--- src/rtl/pulse_sequencer_if.sv ---
// Request/grant bundle between two pattern requesters and the pulse sequencer.
// The requester side drives req/pattern/rep and receives the one-cycle ack.
interface pulse_sequencer_if #(
  parameter int WIDTH = 16,
  parameter int RPT_W = 4
);
  logic             req0;
  logic [WIDTH-1:0] pattern0;
  logic [RPT_W-1:0] rep0;
  logic             req1;
  logic [WIDTH-1:0] pattern1;
  logic [RPT_W-1:0] rep1;
  logic             ack0;
  logic             ack1;

  modport master (
    output req0, pattern0, rep0, req1, pattern1, rep1,
    input  ack0, ack1
  );

  modport slave (
    input  req0, pattern0, rep0, req1, pattern1, rep1,
    output ack0, ack1
  );
endinterface

--- src/rtl/pulse_sequencer.sv ---
// Two-requester round-robin pulse sequencer: plays the granted pattern MSB-first
// rep+1 times back to back, then emits a one-cycle done pulse.
module pulse_sequencer #(
  parameter int WIDTH = 16,
  parameter int RPT_W = 4
) (
  input  logic                clk,
  input  logic                reset_n,
  pulse_sequencer_if.slave    bus,
  output logic                busy,
  output logic                owner,
  output logic                pulse_out,
  output logic                done
);

  localparam int CNT_W = (WIDTH > 1) ? $clog2(WIDTH) : 1;

  typedef enum logic [1:0] {
    IDLE  = 2'd0,
    SHIFT = 2'd1,
    DONE  = 2'd2
  } state_t;

  state_t           state_q, state_d;
  logic [WIDTH-1:0] shift_q, shift_d;
  logic [WIDTH-1:0] pat_q, pat_d;
  logic [CNT_W-1:0] cnt_q, cnt_d;
  logic [RPT_W-1:0] rep_left_q, rep_left_d;
  logic             owner_q, owner_d;
  logic             ack0_q, ack0_d;
  logic             ack1_q, ack1_d;
  logic             grant1;

  always_comb begin
    state_d    = state_q;
    shift_d    = shift_q;
    pat_d      = pat_q;
    cnt_d      = cnt_q;
    rep_left_d = rep_left_q;
    owner_d    = owner_q;
    ack0_d     = 1'b0;
    ack1_d     = 1'b0;
    grant1     = 1'b0;

    case (state_q)
      IDLE: begin
        if (bus.req0 || bus.req1) begin
          // On a tie the requester that was not served last time wins.
          grant1     = bus.req1 && (!bus.req0 || (owner_q == 1'b0));
          state_d    = SHIFT;
          shift_d    = grant1 ? bus.pattern1 : bus.pattern0;
          pat_d      = grant1 ? bus.pattern1 : bus.pattern0;
          rep_left_d = grant1 ? bus.rep1 : bus.rep0;
          cnt_d      = '0;
          owner_d    = grant1;
          ack1_d     = grant1;
          ack0_d     = !grant1;
        end
      end

      SHIFT: begin
        if (cnt_q == CNT_W'(WIDTH - 1)) begin
          cnt_d = '0;
          if (rep_left_q != '0) begin
            // Reload in the same edge so repetitions follow with no gap.
            shift_d    = pat_q;
            rep_left_d = rep_left_q - 1'b1;
          end else begin
            shift_d = shift_q << 1;
            state_d = DONE;
          end
        end else begin
          shift_d = shift_q << 1;
          cnt_d   = cnt_q + 1'b1;
        end
      end

      DONE: begin
        state_d = IDLE;
      end

      default: begin
        state_d = IDLE;
      end
    endcase
  end

  always_ff @(posedge clk or negedge reset_n) begin
    if (!reset_n) begin
      state_q    <= IDLE;
      shift_q    <= '0;
      cnt_q      <= '0;
      rep_left_q <= '0;
      owner_q    <= 1'b1;
      ack0_q     <= 1'b0;
      ack1_q     <= 1'b0;
    end else begin
      state_q    <= state_d;
      shift_q    <= shift_d;
      cnt_q      <= cnt_d;
      rep_left_q <= rep_left_d;
      owner_q    <= owner_d;
      ack0_q     <= ack0_d;
      ack1_q     <= ack1_d;
    end
  end

  // The held pattern is only consumed while SHIFT is active, so it needs no reset.
  always_ff @(posedge clk) begin
    pat_q <= pat_d;
  end

  assign bus.ack0  = ack0_q;
  assign bus.ack1  = ack1_q;
  assign owner     = owner_q;
  assign busy      = (state_q == SHIFT) || (state_q == DONE);
  assign done      = (state_q == DONE);
  assign pulse_out = (state_q == SHIFT) && shift_q[WIDTH-1];

endmodule
--- src/flat_wrapper.sv ---
// flat-port wrapper written by rule: the top's interface ports become plain ports
module pulse_sequencer_flat 
#(
  parameter int WIDTH = 16,
  parameter int RPT_W = 4
)
  (clk, reset_n, busy, owner, pulse_out, done, bus_req0, bus_pattern0, bus_rep0, bus_req1, bus_pattern1, bus_rep1, bus_ack0, bus_ack1);
  pulse_sequencer_if #(.WIDTH(WIDTH), .RPT_W(RPT_W)) bus_i ();
  input  logic clk;
  input  logic reset_n;
  output logic busy;
  output logic owner;
  output logic pulse_out;
  output logic done;
  input wire logic [$bits(bus_i.req0)-1:0] bus_req0;
  input wire logic [$bits(bus_i.pattern0)-1:0] bus_pattern0;
  input wire logic [$bits(bus_i.rep0)-1:0] bus_rep0;
  input wire logic [$bits(bus_i.req1)-1:0] bus_req1;
  input wire logic [$bits(bus_i.pattern1)-1:0] bus_pattern1;
  input wire logic [$bits(bus_i.rep1)-1:0] bus_rep1;
  output wire logic [$bits(bus_i.ack0)-1:0] bus_ack0;
  output wire logic [$bits(bus_i.ack1)-1:0] bus_ack1;
  assign bus_i.req0 = bus_req0;
  assign bus_i.pattern0 = bus_pattern0;
  assign bus_i.rep0 = bus_rep0;
  assign bus_i.req1 = bus_req1;
  assign bus_i.pattern1 = bus_pattern1;
  assign bus_i.rep1 = bus_rep1;
  assign bus_ack0 = bus_i.ack0;
  assign bus_ack1 = bus_i.ack1;
  pulse_sequencer #(.WIDTH(WIDTH), .RPT_W(RPT_W)) u_core (.clk(clk), .reset_n(reset_n), .bus(bus_i), .busy(busy), .owner(owner), .pulse_out(pulse_out), .done(done));
endmodule
--- config.mk ---
export PLATFORM = ihp-sg13g2
export DESIGN_NAME = pulse_sequencer_flat
export DESIGN_NICKNAME = d
export VERILOG_FILES = /design/src/rtl/pulse_sequencer_if.sv /design/src/rtl/pulse_sequencer.sv /design/src/flat_wrapper.sv
export SDC_FILE = /design/constraint.sdc
export NUM_CORES = 1
export LEC_CHECK = 0
export BUFFER_PORTS_ARGS = -buffer_cell sg13g2_buf_2
export CORE_MARGIN = 25
export CORE_UTILIZATION = 55
export DETAILED_ROUTE_END_ITERATION = 12
export GPL_TIMING_DRIVEN = 0
export PLACE_DENSITY = 0.85
export SYNTH_ARGS = -nofsm -noshare
export SYNTH_HDL_FRONTEND = slang
export SYNTH_SLANG_ARGS = --single-unit
--- constraint.sdc ---
create_clock -name clk -period 2.47 [get_ports clk]
set_input_delay 0.494 -clock clk [delete_from_list [all_inputs] [get_ports clk]]
set_output_delay 0.494 -clock clk [all_outputs]
set_load 0.01 [all_outputs]
--- ihp-sg13g2_excerpts/config.mk ---
# From ihp-sg13g2/config.mk (excerpt)
# A value set with ?= is a default, which the design's own settings replace.
export DONT_USE_CELLS += \
sg13g2_lgcp_1 \
sg13g2_sighold \
sg13g2_slgcp_1 \
sg13g2_dfrbp_2
export MIN_ROUTING_LAYER    ?= Metal2
export MAX_ROUTING_LAYER    ?= Metal5
--- ihp-sg13g2_excerpts/tech.lef ---
# From ihp-sg13g2/lef/sg13g2_tech.lef (excerpt)
LAYER Metal1
  TYPE ROUTING ;
  DIRECTION HORIZONTAL ;
  PITCH 0.42 ;
  WIDTH 0.16 ;
END Metal1
LAYER Metal2
  TYPE ROUTING ;
  DIRECTION VERTICAL ;
  PITCH 0.48 ;
  WIDTH 0.20 ;
END Metal2
LAYER Metal3
  TYPE ROUTING ;
  DIRECTION HORIZONTAL ;
  PITCH 0.42 ;
  WIDTH 0.20 ;
END Metal3
LAYER Metal4
  TYPE ROUTING ;
  DIRECTION VERTICAL ;
  PITCH 0.48 ;
  WIDTH 0.20 ;
END Metal4
LAYER Metal5
  TYPE ROUTING ;
  DIRECTION HORIZONTAL ;
  PITCH 0.42 ;
  WIDTH 0.20 ;
END Metal5
# From ihp-sg13g2/lef/sg13g2_stdcell.lef (excerpt)
SITE CoreSite
  CLASS CORE ;
  SIZE 0.48 BY 3.78 ;
END CoreSite
--- ihp-sg13g2_excerpts/setRC.tcl ---
# From ihp-sg13g2/setRC.tcl (excerpt)
# Resistance in kohm and capacitance in pF, per um of wire. Final timing uses extracted values instead.
set_layer_rc -layer Metal2 -resistance 2.53519E-03 -capacitance 1.69121E-04
set_layer_rc -layer Metal3 -resistance 1.54329E-03 -capacitance 1.82832E-04
set_layer_rc -layer Metal4 -resistance 6.31424E-04 -capacitance 1.66454E-04
set_layer_rc -layer Metal5 -resistance 6.84051E-04 -capacitance 8.57431E-05
set_wire_rc -signal -resistance 2.07259E-03 -capacitance 1.73072E-04
set_wire_rc -clock -resistance 2.48603E-03 -capacitance 1.44812E-04
--- ihp-sg13g2_excerpts/cells.lib ---
/* Excerpt of the cell library that the flow read, with its values unchanged. It holds, for a
   selection of cell families, the type with the most instances after synthesis of run 1. It also
   covers part of the worst setup path after synthesis of run 1. Delay tables are given for some
   arcs of that path. Where several tables fit an arc's edges, the slowest sets its delay; tables
   that set no delay on this path are left out. Everything else is left out. */
/* ihp-sg13g2/lib/sg13g2_stdcell_typ_1p20V_25C.lib */
library (sg13g2_stdcell_typ_1p20V_25C) {
  delay_model : table_lookup;
  capacitive_load_unit (1,pf);
  leakage_power_unit : "1pW";
  time_unit : "1ns";
  voltage_unit : "1V";
  input_threshold_pct_fall : 50;
  input_threshold_pct_rise : 50;
  nom_temperature : 25;
  nom_voltage : 1.2;
  output_threshold_pct_fall : 50;
  output_threshold_pct_rise : 50;
  slew_lower_threshold_pct_fall : 20;
  slew_lower_threshold_pct_rise : 20;
  slew_upper_threshold_pct_fall : 80;
  slew_upper_threshold_pct_rise : 80;
  operating_conditions (sg13g2_stdcell_typ_1p20V_25C) {
    process : 1;
    temperature : 25;
    voltage : 1.2;
  }
  lu_table_template (TIMING_DELAY_7x7ds1) {
    variable_1 : input_net_transition;
    variable_2 : total_output_net_capacitance;
  }
  cell (sg13g2_a22oi_1) {
    area : 10.8486;
    cell_leakage_power : 138.865;
    pin (Y) {
      direction : "output";
      function : "!((A1*A2)+(B1*B2))";
      max_capacitance : 0.3;
    }
    pin (A1) {
      direction : "input";
      capacitance : 0.00310361;
    }
    pin (A2) {
      direction : "input";
      capacitance : 0.00309569;
    }
    pin (B1) {
      direction : "input";
      capacitance : 0.00303787;
    }
    pin (B2) {
      direction : "input";
      capacitance : 0.00301539;
    }
  }
  cell (sg13g2_and2_1) {
    area : 9.072;
    cell_leakage_power : 137.61;
    pin (X) {
      direction : "output";
      function : "(A*B)";
      max_capacitance : 0.3;
    }
    pin (A) {
      direction : "input";
      capacitance : 0.00254256;
    }
    pin (B) {
      direction : "input";
      capacitance : 0.00253612;
    }
  }
  cell (sg13g2_dfrbpq_1) {
    area : 48.9888;
    cell_leakage_power : 510.516;
    pin (Q) {
      direction : "output";
      function : "IQ";
      max_capacitance : 0.3;
    }
    pin (CLK) {
      direction : "input";
      capacitance : 0.00276968;
    }
    pin (D) {
      direction : "input";
      capacitance : 0.00141962;
    }
    pin (RESET_B) {
      direction : "input";
      capacitance : 0.00508666;
    }
    ff (IQ,IQN) {
      clear : "RESET_B'";
      clocked_on : "CLK";
      next_state : "D";
    }
  }
  cell (sg13g2_mux2_1) {
    area : 18.144;
    cell_leakage_power : 246.339;
    pin (X) {
      direction : "output";
      function : "(!S*A0)+(S*A1)";
      max_capacitance : 0.3;
    }
    pin (A0) {
      direction : "input";
      capacitance : 0.00278055;
    }
    pin (A1) {
      direction : "input";
      capacitance : 0.00288461;
    }
    pin (S) {
      direction : "input";
      capacitance : 0.00505031;
    }
  }
  cell (sg13g2_nand2b_1) {
    area : 9.072;
    pin (Y) {
      direction : "output";
      function : "!(!A_N*B)";
      max_capacitance : 0.3;
      timing () {
        related_pin : "B";
        timing_sense : negative_unate;
        timing_type : combinational;
        cell_fall (TIMING_DELAY_7x7ds1) {
          index_1 ("0.0186, 0.0966, 0.174, 0.3294, 0.6408, 1.263, 2.5074");
          index_2 ("0.001, 0.0234, 0.039, 0.0648, 0.108, 0.18, 0.3");
          values ( \
            "0.0378554, 0.132506, 0.196462, 0.302053, 0.478916, 0.773413, 1.26427", \
            "0.0611691, 0.167966, 0.232847, 0.338875, 0.515902, 0.81089, 1.30158", \
            "0.0754259, 0.198831, 0.266945, 0.37446, 0.551809, 0.846785, 1.33795", \
            "0.0940075, 0.24977, 0.326231, 0.441276, 0.622631, 0.918241, 1.40941", \
            "0.118875, 0.329258, 0.423382, 0.556032, 0.754215, 1.0608, 1.55492", \
            "0.15409, 0.447406, 0.570418, 0.737968, 0.97323, 1.31611, 1.83709", \
            "0.205912, 0.609021, 0.783527, 1.00924, 1.31097, 1.72908, 2.32408" \
          );
        }
      }
    }
    pin (A_N) {
      direction : "input";
      capacitance : 0.00224218;
    }
    pin (B) {
      direction : "input";
      capacitance : 0.00302537;
    }
  }
  cell (sg13g2_o21ai_1) {
    area : 9.072;
    cell_leakage_power : 126.64;
    pin (Y) {
      direction : "output";
      function : "!((A1+A2)*B1)";
      max_capacitance : 0.3;
      timing () {
        related_pin : "B1";
        timing_sense : negative_unate;
        timing_type : combinational;
        when : "(!A1 * A2)";
        cell_fall (TIMING_DELAY_7x7ds1) {
          index_1 ("0.0186, 0.0966, 0.174, 0.3294, 0.6408, 1.263, 2.5074");
          index_2 ("0.001, 0.0234, 0.039, 0.0648, 0.108, 0.18, 0.3");
          values ( \
            "0.0305325, 0.125421, 0.189685, 0.295857, 0.473533, 0.769475, 1.2627", \
            "0.0513187, 0.164905, 0.230136, 0.336448, 0.514298, 0.81075, 1.30396", \
            "0.0623565, 0.198658, 0.268314, 0.376429, 0.554242, 0.850408, 1.34397", \
            "0.0764785, 0.250706, 0.332275, 0.450627, 0.633447, 0.929889, 1.42266", \
            "0.0946925, 0.325776, 0.429484, 0.57201, 0.778373, 1.08925, 1.58432", \
            "0.116567, 0.429012, 0.565673, 0.750947, 1.00547, 1.36629, 1.89842", \
            "0.139551, 0.558188, 0.747135, 0.995308, 1.33004, 1.78661, 2.42144" \
          );
        }
      }
    }
    pin (A1) {
      direction : "input";
      capacitance : 0.00337155;
    }
    pin (A2) {
      direction : "input";
      capacitance : 0.0033406;
    }
    pin (B1) {
      direction : "input";
      capacitance : 0.00320963;
    }
  }
}
# The excerpt's cells in the synthesized netlist of run 1
# synth_cells_by_type
cell_type	count	total_area_um2
dfrbpq_1	45	2204.5
mux2_1	34	616.9
o21ai_1	25	226.8
a22oi_1	18	195.3
and2_1	18	163.3
nand2b_1	3	27.2
types not in the excerpt (18)	81	787.4
all cells	224	4221.4

# Cell delays on the worst setup path before layout of run 1
# Ideal clock, no wire load.
# synth_launch
kind	input-to-reg
input_arrival_ns	0.4940
# synth_arcs
cell_type	arc	edge_in_out	in_slew_ns	load_cap_pF	cell_delay_ns
nand2b_1	B -> Y	rise -> fall	0.0000	0.0053	0.0500
nand2_1	B -> Y	fall -> rise	0.0461	0.0152	0.0797
buf_1	A -> X	rise -> rise	0.0780	0.0443	0.1996
mux2_1	S -> X	rise -> fall	0.1882	0.0058	0.2102
a22oi_1	B2 -> Y	fall -> rise	0.0426	0.0033	0.0713
o21ai_1	B1 -> Y	rise -> fall	0.0784	0.0014	0.0486
# synth_path_end
arrival_time_ns	1.1534
required_time_ns	2.3436
setup_slack_ns	1.1902

==> metrics.md, run 1 <==
| Metric | Value |
|---|---|
| Status | `finished clean` |
| Avg Cell Area, Syn | `between 15 and 20 µm²` |
| CTS max path bufs | `2` |
| Io pins | `50` |
| Die Width | `138 µm` |
| DRT iter0 DRCs | `116` |
| Initial antenna violation count | `0` |
| Pins over their fanout limit | `0` |
| Synth Warn # | `1` |
| Final setup vio count | `0` |
| First-pass GRT wire length | `13.3 mm` |
| Min-Delay Path Class | `reg2reg` |
| Cell variety after synth | `24` |
| DP Cell Count | `304` |
| Post-synthesis cell count | `224` |
| Clock latency on the worst-skew pair | `0.23 ns` |
| Final min period | `1.77 ns` |
| Crit-path max cell delay | `0.25 ns` |
| Largest fanout on the critical path | `8` |
| Largest net degree at the start of global routing | `9` |
| VDD IR-drop max | `6.32 mV` |
| CP dominant cell by count | `buf_1` |
| Slew headroom | `88.6%` |
| Hold WS | `0.294 ns` |
| CP required | `1.98 ns` |
| Pwr/cell area | `slightly above 500 mW/mm²` |
| Crit path DAT | `1.28 ns` |
| Synthesized area | `0.00422 mm²` |
| Vias | `1,898` |
| # clock sinks | `45` |
| Nets | `359` |
| Root Driver | `buf_4` |
| # DRC | `0` |
| Resized cells post-CTS | `0` |
| Final Skew | `0.00604 ns` |
| Crit-path cells | `nand2b_1, buf_1, buf_1, buf_1, nand2b_1, buf_2` |
| Setup CP Type | `reg2out` |
| Slew @ Worst Pin | `0.286 ns` |
| Placer Congestion | `0.500` |
| CP startpoint kind | `register` |
| Max Cap Viol | `0` |
| Seq/Total Area, Yosys | `52.2%` |
| F_max | `0.565 GHz` |
| Tapcell Cnt | `0` |
| Register clock-pin slew on the reported worst setup and hold paths | `0.05 ns` |
| #FFs+latches synth | `45` |
| Gr usage total | `approximately 6%` |
| CTS tree | `built` |
| CTS buffer count | `9` |
| Ant diodes | `0` |
| Vias in the first global route | `2,060` |
| Area Overhead vs Synth | `19.3%` |
| WL final | `8.48 mm` |
| Final hold vios | `0` |
| Die Ht | `138 µm` |
| CORE AREA | `0.00722 mm²` |
| Number of routed nets with antenna violations | `0` |
| DR vias/cell | `6.01` |
| Layout Cells excl Fill | `316` |
| Starting Density | `58.4%` |
| Share of cells above drive strength 1 | `about 24%` |
| Slew Viols, Final | `0` |
| Crit end category | `primary output` |
| Drt pass-1 iters | `5` |
| Final setup TNS | `0 ns` |
| Hold Buf Count CTS | `0` |
| Core Rows | `22` |
| Critical-path top delay cell | `dfrbpq_1` |
| Dpl hpwl | `6.71 mm` |
| Die ar. | `~0.019 mm²` |
| Crit share post-route | `~72%` |
| GRT overflow | `0` |
| Leak pwr | `approximately 160 nW` |
| RSZ-0062 raised after global routing | `false` |
| Postcts setup bufs | `0` |
| H-tree depth | `3` |
| Routed WL per cell | `26.8 µm` |
| Port bufs | `a little under 50` |
[logic make-up after synthesis]
logic type	synth area share, %
AOI/OAI and AO/OA	16.3
buffers and inverters	4.00
DFF	52.2
muxes	14.6
other	0.172
and+or+nand+nor	12.7
[worst paths after layout]
kind	start	to	slack (ns)	cells after the start
setup / recovery	u_core.state_q[1]	busy	0.70	6
hold / removal	u_core.shift_q[0]	u_core.shift_q[0]	0.29	2
setup reg to reg	u_core.cnt_q[0]	u_core.shift_q[12]	0.97	6
hold reg to reg	u_core.shift_q[0]	u_core.shift_q[0]	0.29	2
max in group asynchronous	reset_n	u_core.shift_q[2]	1.45	3
min in group asynchronous	reset_n	u_core.shift_q[6]	0.67	2
[state kept, by name (all words and copies together) (netlist names)]
| signal | flops |
|---|---|
| u_core.state_q | 2 |
| u_core.cnt_q | 4 |
| u_core.bus.ack0 | 1 |
| u_core.owner | 1 |
| u_core.bus.ack1 | 1 |
| u_core.rep_left_q | 4 |
| u_core.pat_q | 16 |
| u_core.shift_q | 16 |
[stage by stage]
step | setup slack, ns | power (mW) | utilization [%] | cell area [µm²]
after floorplan | 1.19 | 2.09 | - | 4330
after global placement | 0.959 | 2.26 | 66.1 | 4780
after detailed placement | 0.756 | 2.32 | 67.7 | 4890
after CTS | 0.703 | 2.62 | 69.7 | 5040
after global routing | 0.545 | 2.77 | 69.7 | 5040
final | 0.700 | 2.62 | 69.7 | 5040
[per-layer routing]
layer	global-route usage [%]	wire length, µm	up-vias
Metal1	-	-	999
Metal2	15.7	4570	851
Metal3	9.66	3600	44
Metal4	0	261	4
Metal5	0	53	-
[synth_stat cells]
cell type | n | area [µm²]
nand2_1 | 9 | 65.3
nor3_1 | 5 | 45.4
tiehi | 1 | 7.26
buf_4 | 1 | 14.5
nand2b_1 | 3 | 27.2
o21ai_1 | 25 | 227
inv_1 | 4 | 21.8
nand4_1 | 1 | 10.9
buf_2 | 3 | 27.2
a21oi_2 | 9 | 131
mux2_1 | 34 | 617
nor2b_1 | 3 | 27.2
nor2_1 | 9 | 65.3
a22oi_1 | 18 | 195
dfrbpq_1 | 45 | 2200
nand3_1 | 3 | 27.2
buf_1 | 8 | 58.1
and2_1 | 18 | 163
a21oi_1 | 15 | 136
and3_1 | 1 | 12.7
buf_8 | 2 | 47.2
nor2_2 | 1 | 10.9
nor4_2 | 2 | 43.5
or2_1 | 4 | 36.3
[cells in the final DEF (no fill, tap or decap), drive strengths merged, types with 9 or more instances in the layout]
cell / synthesis / final
nor2: 10 / 10
buf: 14 / 88
and2: 18 / 18
nand2: 9 / 9
a21oi: 24 / 24
o21ai: 25 / 25
a22oi: 18 / 18
dfrbpq: 45 / 45
tiehi: 1 / 16
mux2: 34 / 34
[worst max-delay path: cells and delay by family (launching register included)]
family | cells | cell delay [ns]
simple gates | 2 | 0.19
flops | 1 | 0.25
buf+inv | 4 | 0.61
[cell type report]
class | instances | area [µm²]
sequential | 45 | 2200
buffer | 14 | 147
tie | 16 | 116
multi-input combinational | 160 | 1840
fill | 364 | 2190
clock inverter | 3 | 16.3
inverter | 4 | 21.8
clock buffer | 9 | 131
timing repair buffer | 65 | 561
[where the power goes]
part / internal (mW) / switching (mW)
Clock: 0.138 / 0.165
Sequential: 1.43 / 0.129
Combinational: 0.379 / 0.376
(Power assumes the default switching activity.)
==> inputs of run 2 (changes only) <==
--- a/config.mk
+++ b/config.mk
@@ -7,10 +7,10 @@
 export LEC_CHECK = 0
 export BUFFER_PORTS_ARGS = -buffer_cell sg13g2_buf_2
 export CORE_MARGIN = 25
-export CORE_UTILIZATION = 55
+export CORE_UTILIZATION = 50
 export DETAILED_ROUTE_END_ITERATION = 12
 export GPL_TIMING_DRIVEN = 0
-export PLACE_DENSITY = 0.85
+export PLACE_DENSITY = 0.82
 export SYNTH_ARGS = -nofsm -noshare
 export SYNTH_HDL_FRONTEND = slang
 export SYNTH_SLANG_ARGS = --single-unit
==> constraint.sdc (replaced) <==
create_clock -name clk -period 1.6 [get_ports clk]
set_input_delay 0.32 -clock clk [delete_from_list [all_inputs] [get_ports clk]]
set_output_delay 0.32 -clock clk [all_outputs]
set_load 0.01 [all_outputs]
==> metrics.md, run 2 (synthesis gave the netlist of run 1 again) <==
| Metric | Value |
|---|---|
| Status | `finished clean` |
| Final setup TNS | `0 ns (unchanged)` |
| Final min period | `1.47 ns` |
| Vias | `1,872 (-1.4%)` |
| Largest net degree at the start of global routing | `9 (unchanged)` |
| Routed WL per cell | `27.0 µm (+0.70%)` |
| Dpl hpwl | `6.94 mm (+3.5%)` |
| Register clock-pin slew on the reported worst setup and hold paths | `0.04 ns (about the same)` |
| FF-to-FF End | `u_core.shift_q[8]` |
| Final core occ | `63.9% (-5.8 points)` |
| Max Cap Viol | `0 (unchanged)` |
| Launching point of the worst reg2reg path | `u_core.rep_left_q[0]` |
| First-pass GRT wire length | `13.2 mm (-0.65%)` |
| Die Width | `142 µm (+3.1%)` |
| Crit end category | `primary output` |
| # DRC | `0 (unchanged)` |
| Final hold vios | `0 (unchanged)` |
| Placer Congestion | `0.512 (+2.4%)` |
| DR vias/cell | `5.87 (-2.3%)` |
| Setup CP Type | `reg2out` |
| Area Overhead vs Synth | `20.0%` |
| Hold depth | `2 (unchanged)` |
| Share of cells above drive strength 1 | `24.8% (+0.71 points)` |
| Drt pass-1 iters | `4 (-1)` |
| Hold Path Sink | `u_core.shift_q[0]` |
| Layout fillers | `407 (+12%)` |
| H-tree depth | `3 (unchanged)` |
| RSZ-0062 raised after global routing | `false` |
| DRT iter0 DRCs | `138 (+19%)` |
| GRT overflow | `0 (unchanged)` |
| Most frequent cells in the layout | `buf_2 (55), dfrbpq_1 (45), mux2_1 (34), o21ai_1 (25), buf_1 (24)` |
| CTS max path bufs | `2 (unchanged)` |
| CTS tree | `built` |
| WL Metal3 | `3.81 mm (+5.9%)` |
| Worst-case reg-to-reg path depth | `8 (+2)` |
| Root Driver | `buf_4` |
| Routed length on Metal4 | `126 µm (-52%)` |
| Core Rows | `23 (+4.5%)` |
| Ant diodes | `0 (unchanged)` |
| Commonest non-fill, non-tap cell in the layout | `buf_2` |
| Gr usage total | `6.08% (-0.097 points)` |
| R2r setup slk | `0.17 ns (-0.80 ns)` |
| VDD IR-drop max | `5.22 mV (-18%)` |
| Crit path DAT | `1.15 ns (-0.13 ns)` |
| Port bufs | `49 (unchanged)` |
| CTS buffer count | `9 (unchanged)` |
| Final setup vio count | `0 (unchanged)` |
| CORE AREA | `0.00793 mm² (+9.7%)` |
| Leak pwr | `208 nW (+27%)` |
| Die ar. | `0.0201 mm² (+6.3%)` |
| Largest fanout on the critical path | `8 (unchanged)` |
| Clock latency on the worst-skew pair | `0.23 ns (about the same)` |
| Io pins | `50 (unchanged)` |
| Hold Crit Start | `u_core.shift_q[0]` |
| Nets | `362 (+0.84%)` |
| # clock sinks | `45 (unchanged)` |
| Final Skew | `0.00371 ns (-0.00234 ns)` |
| Number of routed nets with antenna violations | `0 (unchanged)` |
| Die Ht | `142 µm (+3.1%)` |
| Slew @ Worst Pin | `0.274 ns (-0.0121 ns)` |
| Pins over their fanout limit | `0 (unchanged)` |
| Setup crit start | `u_core.state_q[1]` |
| CP required | `1.28 ns (-0.70 ns)` |
| Pwr/cell area | `799 mW/mm² (+54%)` |
| CP startpoint kind | `register` |
| Slew headroom | `89.1% (+0.48 points)` |
| Initial antenna violation count | `0 (unchanged)` |
| Regs by FF count | `u_core.pat_q x16, u_core.shift_q x16` |
| Vias in the first global route | `2,042 (-0.87%)` |
| Slew Viols, Final | `0 (unchanged)` |
| Hold Buf Count CTS | `0 (unchanged)` |
| Crit share post-route | `91.8%` |
| Starting Density | `53.2% (-5.2 points)` |
| Metal2 wire length | `4.68 mm (+2.6%)` |
| F_max | `0.681 GHz` |
| Min-Delay Path Class | `reg2reg` |
| WL final | `8.62 mm (+1.7%)` |
| Tapcell Cnt | `0 (unchanged)` |
-- run 2: changes by cell type in the layout (fill, tap and decap cells not counted), sizes merged --
cell | previous run | this run
buf | 88 | 91
-- run 2: worst max-delay path by stage --
stage,slack [ns],cells after the start,end
final,0.13,6,busy
after global routing,0.02,6,busy
after CTS,0.01,6,busy
after detailed placement,0.06,8,u_core.pat_q[5]
after global placement,0.22,7,u_core.shift_q[13]
after floorplan,0.49,6,u_core.shift_q[10]
-- run 2: power breakdown --
part	switching [mW]	internal [mW]	total, mW
registers	0.193	2.21	2.40
clock network	0.242	0.212	0.454
logic	0.599	0.593	1.19
total	1.03	3.01	4.05
-- run 2: what timing repair did --
action / in CTS / in global routing
setup buffers: 0 / 2
setup endpoints to repair: 0 / 4
resized for setup: 0 / 2
hold endpoints to repair: 0 / 0
-- run 2: metrics by stage --
step | power, mW | instances | setup slack [ns] | instance area (µm²) | hold slack, ns
2_1_floorplan | 3.22 | 239 | 0.494 | 4330 | 0.262
3_3_place_gp | 3.50 | 288 | 0.219 | 4780 | 0.276
3_5_place_dp | 3.60 | 305 | 0.0600 | 4900 | 0.281
4_1_cts | 4.06 | 317 | 0.0130 | 5050 | 0.296
5_1_grt | 4.28 | 319 | 0.0242 | 5070 | 0.308
6_report | 4.05 | 319 | 0.132 | 5070 | 0.299
-- run 2: worst max-delay path, cell delays in order (launching register included) --
cell	delay (ns)
dfrbpq_1	0.25
nand2b_1	0.10
buf_1	0.14
buf_2	0.13
buf_2	0.14
nand2b_1	0.07
buf_2	0.09
-- run 2: area by class of cell --
type	instances	area (µm²)	share of cell area, %
sequential	45	2200	43.5
multi-input combinational	160	1840	36.4
timing repair buffer	68	586	11.6
buffer	14	149	2.94
clock buffer	9	131	2.58
tie	16	116	2.29
inverter	4	21.8	0.430
clock inverter	3	16.3	0.322
-- run 2: metal layers --
layer / share of wire (%) / vias up / track usage [%]
Metal1: - / 1010 / -
Metal2: 54 / 842 / 15.5
Metal3: 44 / 20 / 9.50
Metal4: 1.5 / 0 / 0
Metal5: 0 / - / 0
==> inputs of run 3 (changes only) <==
--- a/config.mk
+++ b/config.mk
@@ -5,9 +5,10 @@
 export SDC_FILE = /design/constraint.sdc
 export NUM_CORES = 1
 export LEC_CHECK = 0
+export ABC_AREA = 1
 export BUFFER_PORTS_ARGS = -buffer_cell sg13g2_buf_2
 export CORE_MARGIN = 25
-export CORE_UTILIZATION = 50
+export CORE_UTILIZATION = 51
 export DETAILED_ROUTE_END_ITERATION = 12
 export GPL_TIMING_DRIVEN = 0
 export PLACE_DENSITY = 0.82
==> metrics.md, run 3 <==
| Metric | Value |
|---|---|
| Status | `finished clean` |
| Top-count cell post-synth | `nand2_1` |
| Crit path DAT | `1.11 ns (-0.04 ns)` |
| Proportion of power drawn by combinational gates | `33.6% (+4.1 points)` |
| Dpl hpwl | `7.96 mm (+15%)` |
| Ant diodes | `0 (unchanged)` |
| DP Cell Count | `424 (+39%)` |
| Initial antenna violation count | `0 (unchanged)` |
| Die ar. | `0.0208 mm² (+3.2%)` |
| Synthesized area | `0.00452 mm² (+7.1%)` |
| Pwr/cell area | `795 mW/mm² (-0.54%)` |
| Final setup TNS | `0 ns (unchanged)` |
| Share of the synthesized area in the top cell type | `48.7% (-3.5 points)` |
| First-pass GRT wire length | `15.8 mm (+20%)` |
| Cell variety after synth | `17 (-29%)` |
| Pins over their fanout limit | `0 (unchanged)` |
| Most used flip-flop cell after synthesis | `dfrbpq_1` |
| Core Rows | `24 (+4.3%)` |
| Crit end category | `primary output` |
| Post-Place Setup Slack | `-0.0497 ns (-0.110 ns)` |
| Multiplexer share of the synthesized area | `0.401% (-14 points)` |
| DR vias/cell | `5.57 (-5.1%)` |
| VDD IR-drop max | `26.9 mV (+420%)` |
| Clock power frac | `10.7% (-0.5 points)` |
| CTS buffer count | `9 (unchanged)` |
| Slew @ Worst Pin | `0.308 ns (+0.0340 ns)` |
| Avg Cell Area, Syn | `13.4 µm² (-29%)` |
| # clock sinks | `45 (unchanged)` |
| Cell taking the most area after synthesis | `dfrbpq_1` |
| Final hold vios | `0 (unchanged)` |
| P_sw | `1.27 mW (+23%)` |
| Vias in the first global route | `2,436 (+19%)` |
| Register clock-pin slew on the reported worst setup and hold paths | `0.05 ns (about the same)` |
| CP required | `1.28 ns (about the same)` |
| Clock latency on the worst-skew pair | `0.23 ns (about the same)` |
| DRT iter0 DRCs | `199 (+44%)` |
| Nets | `482 (+33%)` |
| Slew headroom | `87.7% (-1.4 points)` |
| CTS tree | `built` |
| CP startpoint kind | `register` |
| Xor and xnor area share after synthesis | `0.321% (+0.32 points)` |
| Layout fillers | `468 (+15%)` |
| Post-synthesis cell count | `338 (+51%)` |
| Gr usage total | `6.62% (+0.55 points)` |
| Area Overhead vs Synth | `19.8%` |
| Seq/Total Area, Yosys | `48.7% (-3.5 points)` |
| CORE AREA | `0.00849 mm² (+7.1%)` |
| Number of routed nets with antenna violations | `0 (unchanged)` |
| Crit share post-route | `89.4% (-2.4 points)` |
| Drt pass-1 iters | `4 (unchanged)` |
| GRT overflow | `0 (unchanged)` |
| CTS max path bufs | `2 (unchanged)` |
| Regs by FF count | `u_core.pat_q x16, u_core.shift_q x16` |
| Final min period | `1.43 ns (-0.0387 ns)` |
| Port bufs | `49 (unchanged)` |
| RSZ-0062 raised after global routing | `false` |
| Root Driver | `buf_4` |
| # DRC | `0 (unchanged)` |
| Slack of the critical path | `0.170 ns (+0.0387 ns)` |
| Routed WL per cell | `22.9 µm (-15%)` |
| Leak pwr | `214 nW (+3.1%)` |
| Synth top cells by count | `nand2_1 (86), dfrbpq_1 (45), a21oi_1 (41)` |
| Synth Warn # | `1 (unchanged)` |
| Int Power | `3.03 mW (+0.57%)` |
| Min-Delay Path Class | `reg2reg` |
| Vias | `2,444 (+31%)` |
| Worst-case reg-to-reg path depth | `8 (unchanged)` |
| Synth area leaders | `dfrbpq_1 (49%), nand2_1 (14%), a21oi_1 (8.2%)` |
| Largest family of logic cells by synthesized area | `simple AND/OR/NAND/NOR gates` |
| Die Ht | `144 µm (+1.6%)` |
| Share of cells above drive strength 1 | `15.0% (-9.7 points)` |
| Simple-Gate Fraction of Synth Area | `29.8% (+17 points)` |
| Final setup vio count | `0 (unchanged)` |
| Sequential share of power | `55.6% (-3.7 points)` |
| Hold depth | `2 (unchanged)` |
| Layout Cells excl Fill | `439 (+38%)` |
| Largest fanout on the critical path | `8 (unchanged)` |
| Sw frac | `29.6% (+4.1 points)` |
| H-tree depth | `3 (unchanged)` |
| Complex-gate fraction of the synthesized area | `13.5% (-2.8 points)` |
| #FFs+latches synth | `45 (unchanged)` |
| Max Cap Viol | `0 (unchanged)` |
| Commonest non-fill, non-tap cell in the layout | `nand2_1` |
| Setup CP Type | `reg2out` |
| Largest net degree at the start of global routing | `9 (unchanged)` |
| Final Skew | `0.00712 ns (+0.00341 ns)` |
| Io pins | `50 (unchanged)` |
| Placer Congestion | `0.494 (-3.6%)` |
| Slew Viols, Final | `0 (unchanged)` |
| Tapcell Cnt | `0 (unchanged)` |
| F_max | `0.699 GHz (+2.7%)` |
| Starting Density | `53.3% (about the same)` |
| Die Width | `144 µm (+1.6%)` |
| Most frequent cells in the layout | `nand2_1 (86), buf_2 (51), dfrbpq_1 (45), a21oi_1 (41)` |
| WL final | `10.0 mm (+17%)` |
## run 3: final cells by class
cell class	instances	area [µm²]	area share (%)
Sequential cell	45	2200	40.7
Timing Repair Buffer	74	630	11.6
Multi-Input combinational cell	239	2000	36.9
Clock inverter	3	16.3	0.301
Inverter	37	203	3.75
Clock buffer	9	131	2.41
Buffer	16	116	2.14
Tie cell	16	116	2.14
## run 3: final timing paths
path / start / end / slack [ns]
worst max-delay path: u_core.state_q[0] / pulse_out / 0.17
worst min-delay path: u_core.shift_q[8] / u_core.shift_q[8] / 0.31
worst max register to register: u_core.cnt_q[2] / u_core.shift_q[14] / 0.17
worst min register to register: u_core.shift_q[8] / u_core.shift_q[8] / 0.31
max in group asynchronous: reset_n / u_core.shift_q[7] / 0.88
min in group asynchronous: reset_n / u_core.owner / 0.40
## run 3: power by group through the flow
stage | sequential, mW | clock, mW | combinational [mW]
after floorplan | 2.38 | 0 | 0.966
after global placement | 2.40 | 0 | 1.29
after detailed placement | 2.42 | 0 | 1.39
after CTS | 2.39 | 0.474 | 1.42
after global routing | 2.43 | 0.524 | 1.65
final | 2.40 | 0.463 | 1.45
## run 3: worst max-delay path, stage by stage (launching register included)
cell,delay [ns]
dfrbpq_1,0.21
inv_1,0.11
nor2_2,0.11
inv_1,0.05
buf_1,0.09
buf_2,0.14
nor2b_1,0.07
buf_2,0.10
## run 3: cells by family after synthesis
logic type | Yosys count
XOR/XNOR | 1
other | 1
AND/OR/NAND/NOR | 170
multiplexers | 1
flip-flops | 45
buffers and inverters | 53
AO/OA/AOI/OAI | 67
## run 3: per-layer routing
metal,global-route usage (%),vias to the layer above,wire (µm)
Metal4,0,0,440
Metal1,-,1296,-
Metal5,0,-,0
Metal2,18.3,1079,5610
Metal3,9.22,69,3990
## run 3: what timing repair did
action,4_1_cts,5_1_grt
hold buffers,0,0
setup buffers,0,3
endpoints found under the setup margin,2,11
resized for setup,1,4
pin swaps,0,1
## run 3: stage by stage
step / instance area, µm² / total power, mW / hold WS (ns) / utilization [%]
after floorplan: 4630 / 3.34 / 0.271 / -
after global placement: 5080 / 3.69 / 0.286 / 59.8
after detailed placement: 5240 / 3.81 / 0.293 / 61.7
after CTS: 5390 / 4.29 / 0.307 / 63.4
after global routing: 5420 / 4.60 / 0.314 / 63.8
final: 5420 / 4.31 / 0.305 / 63.8
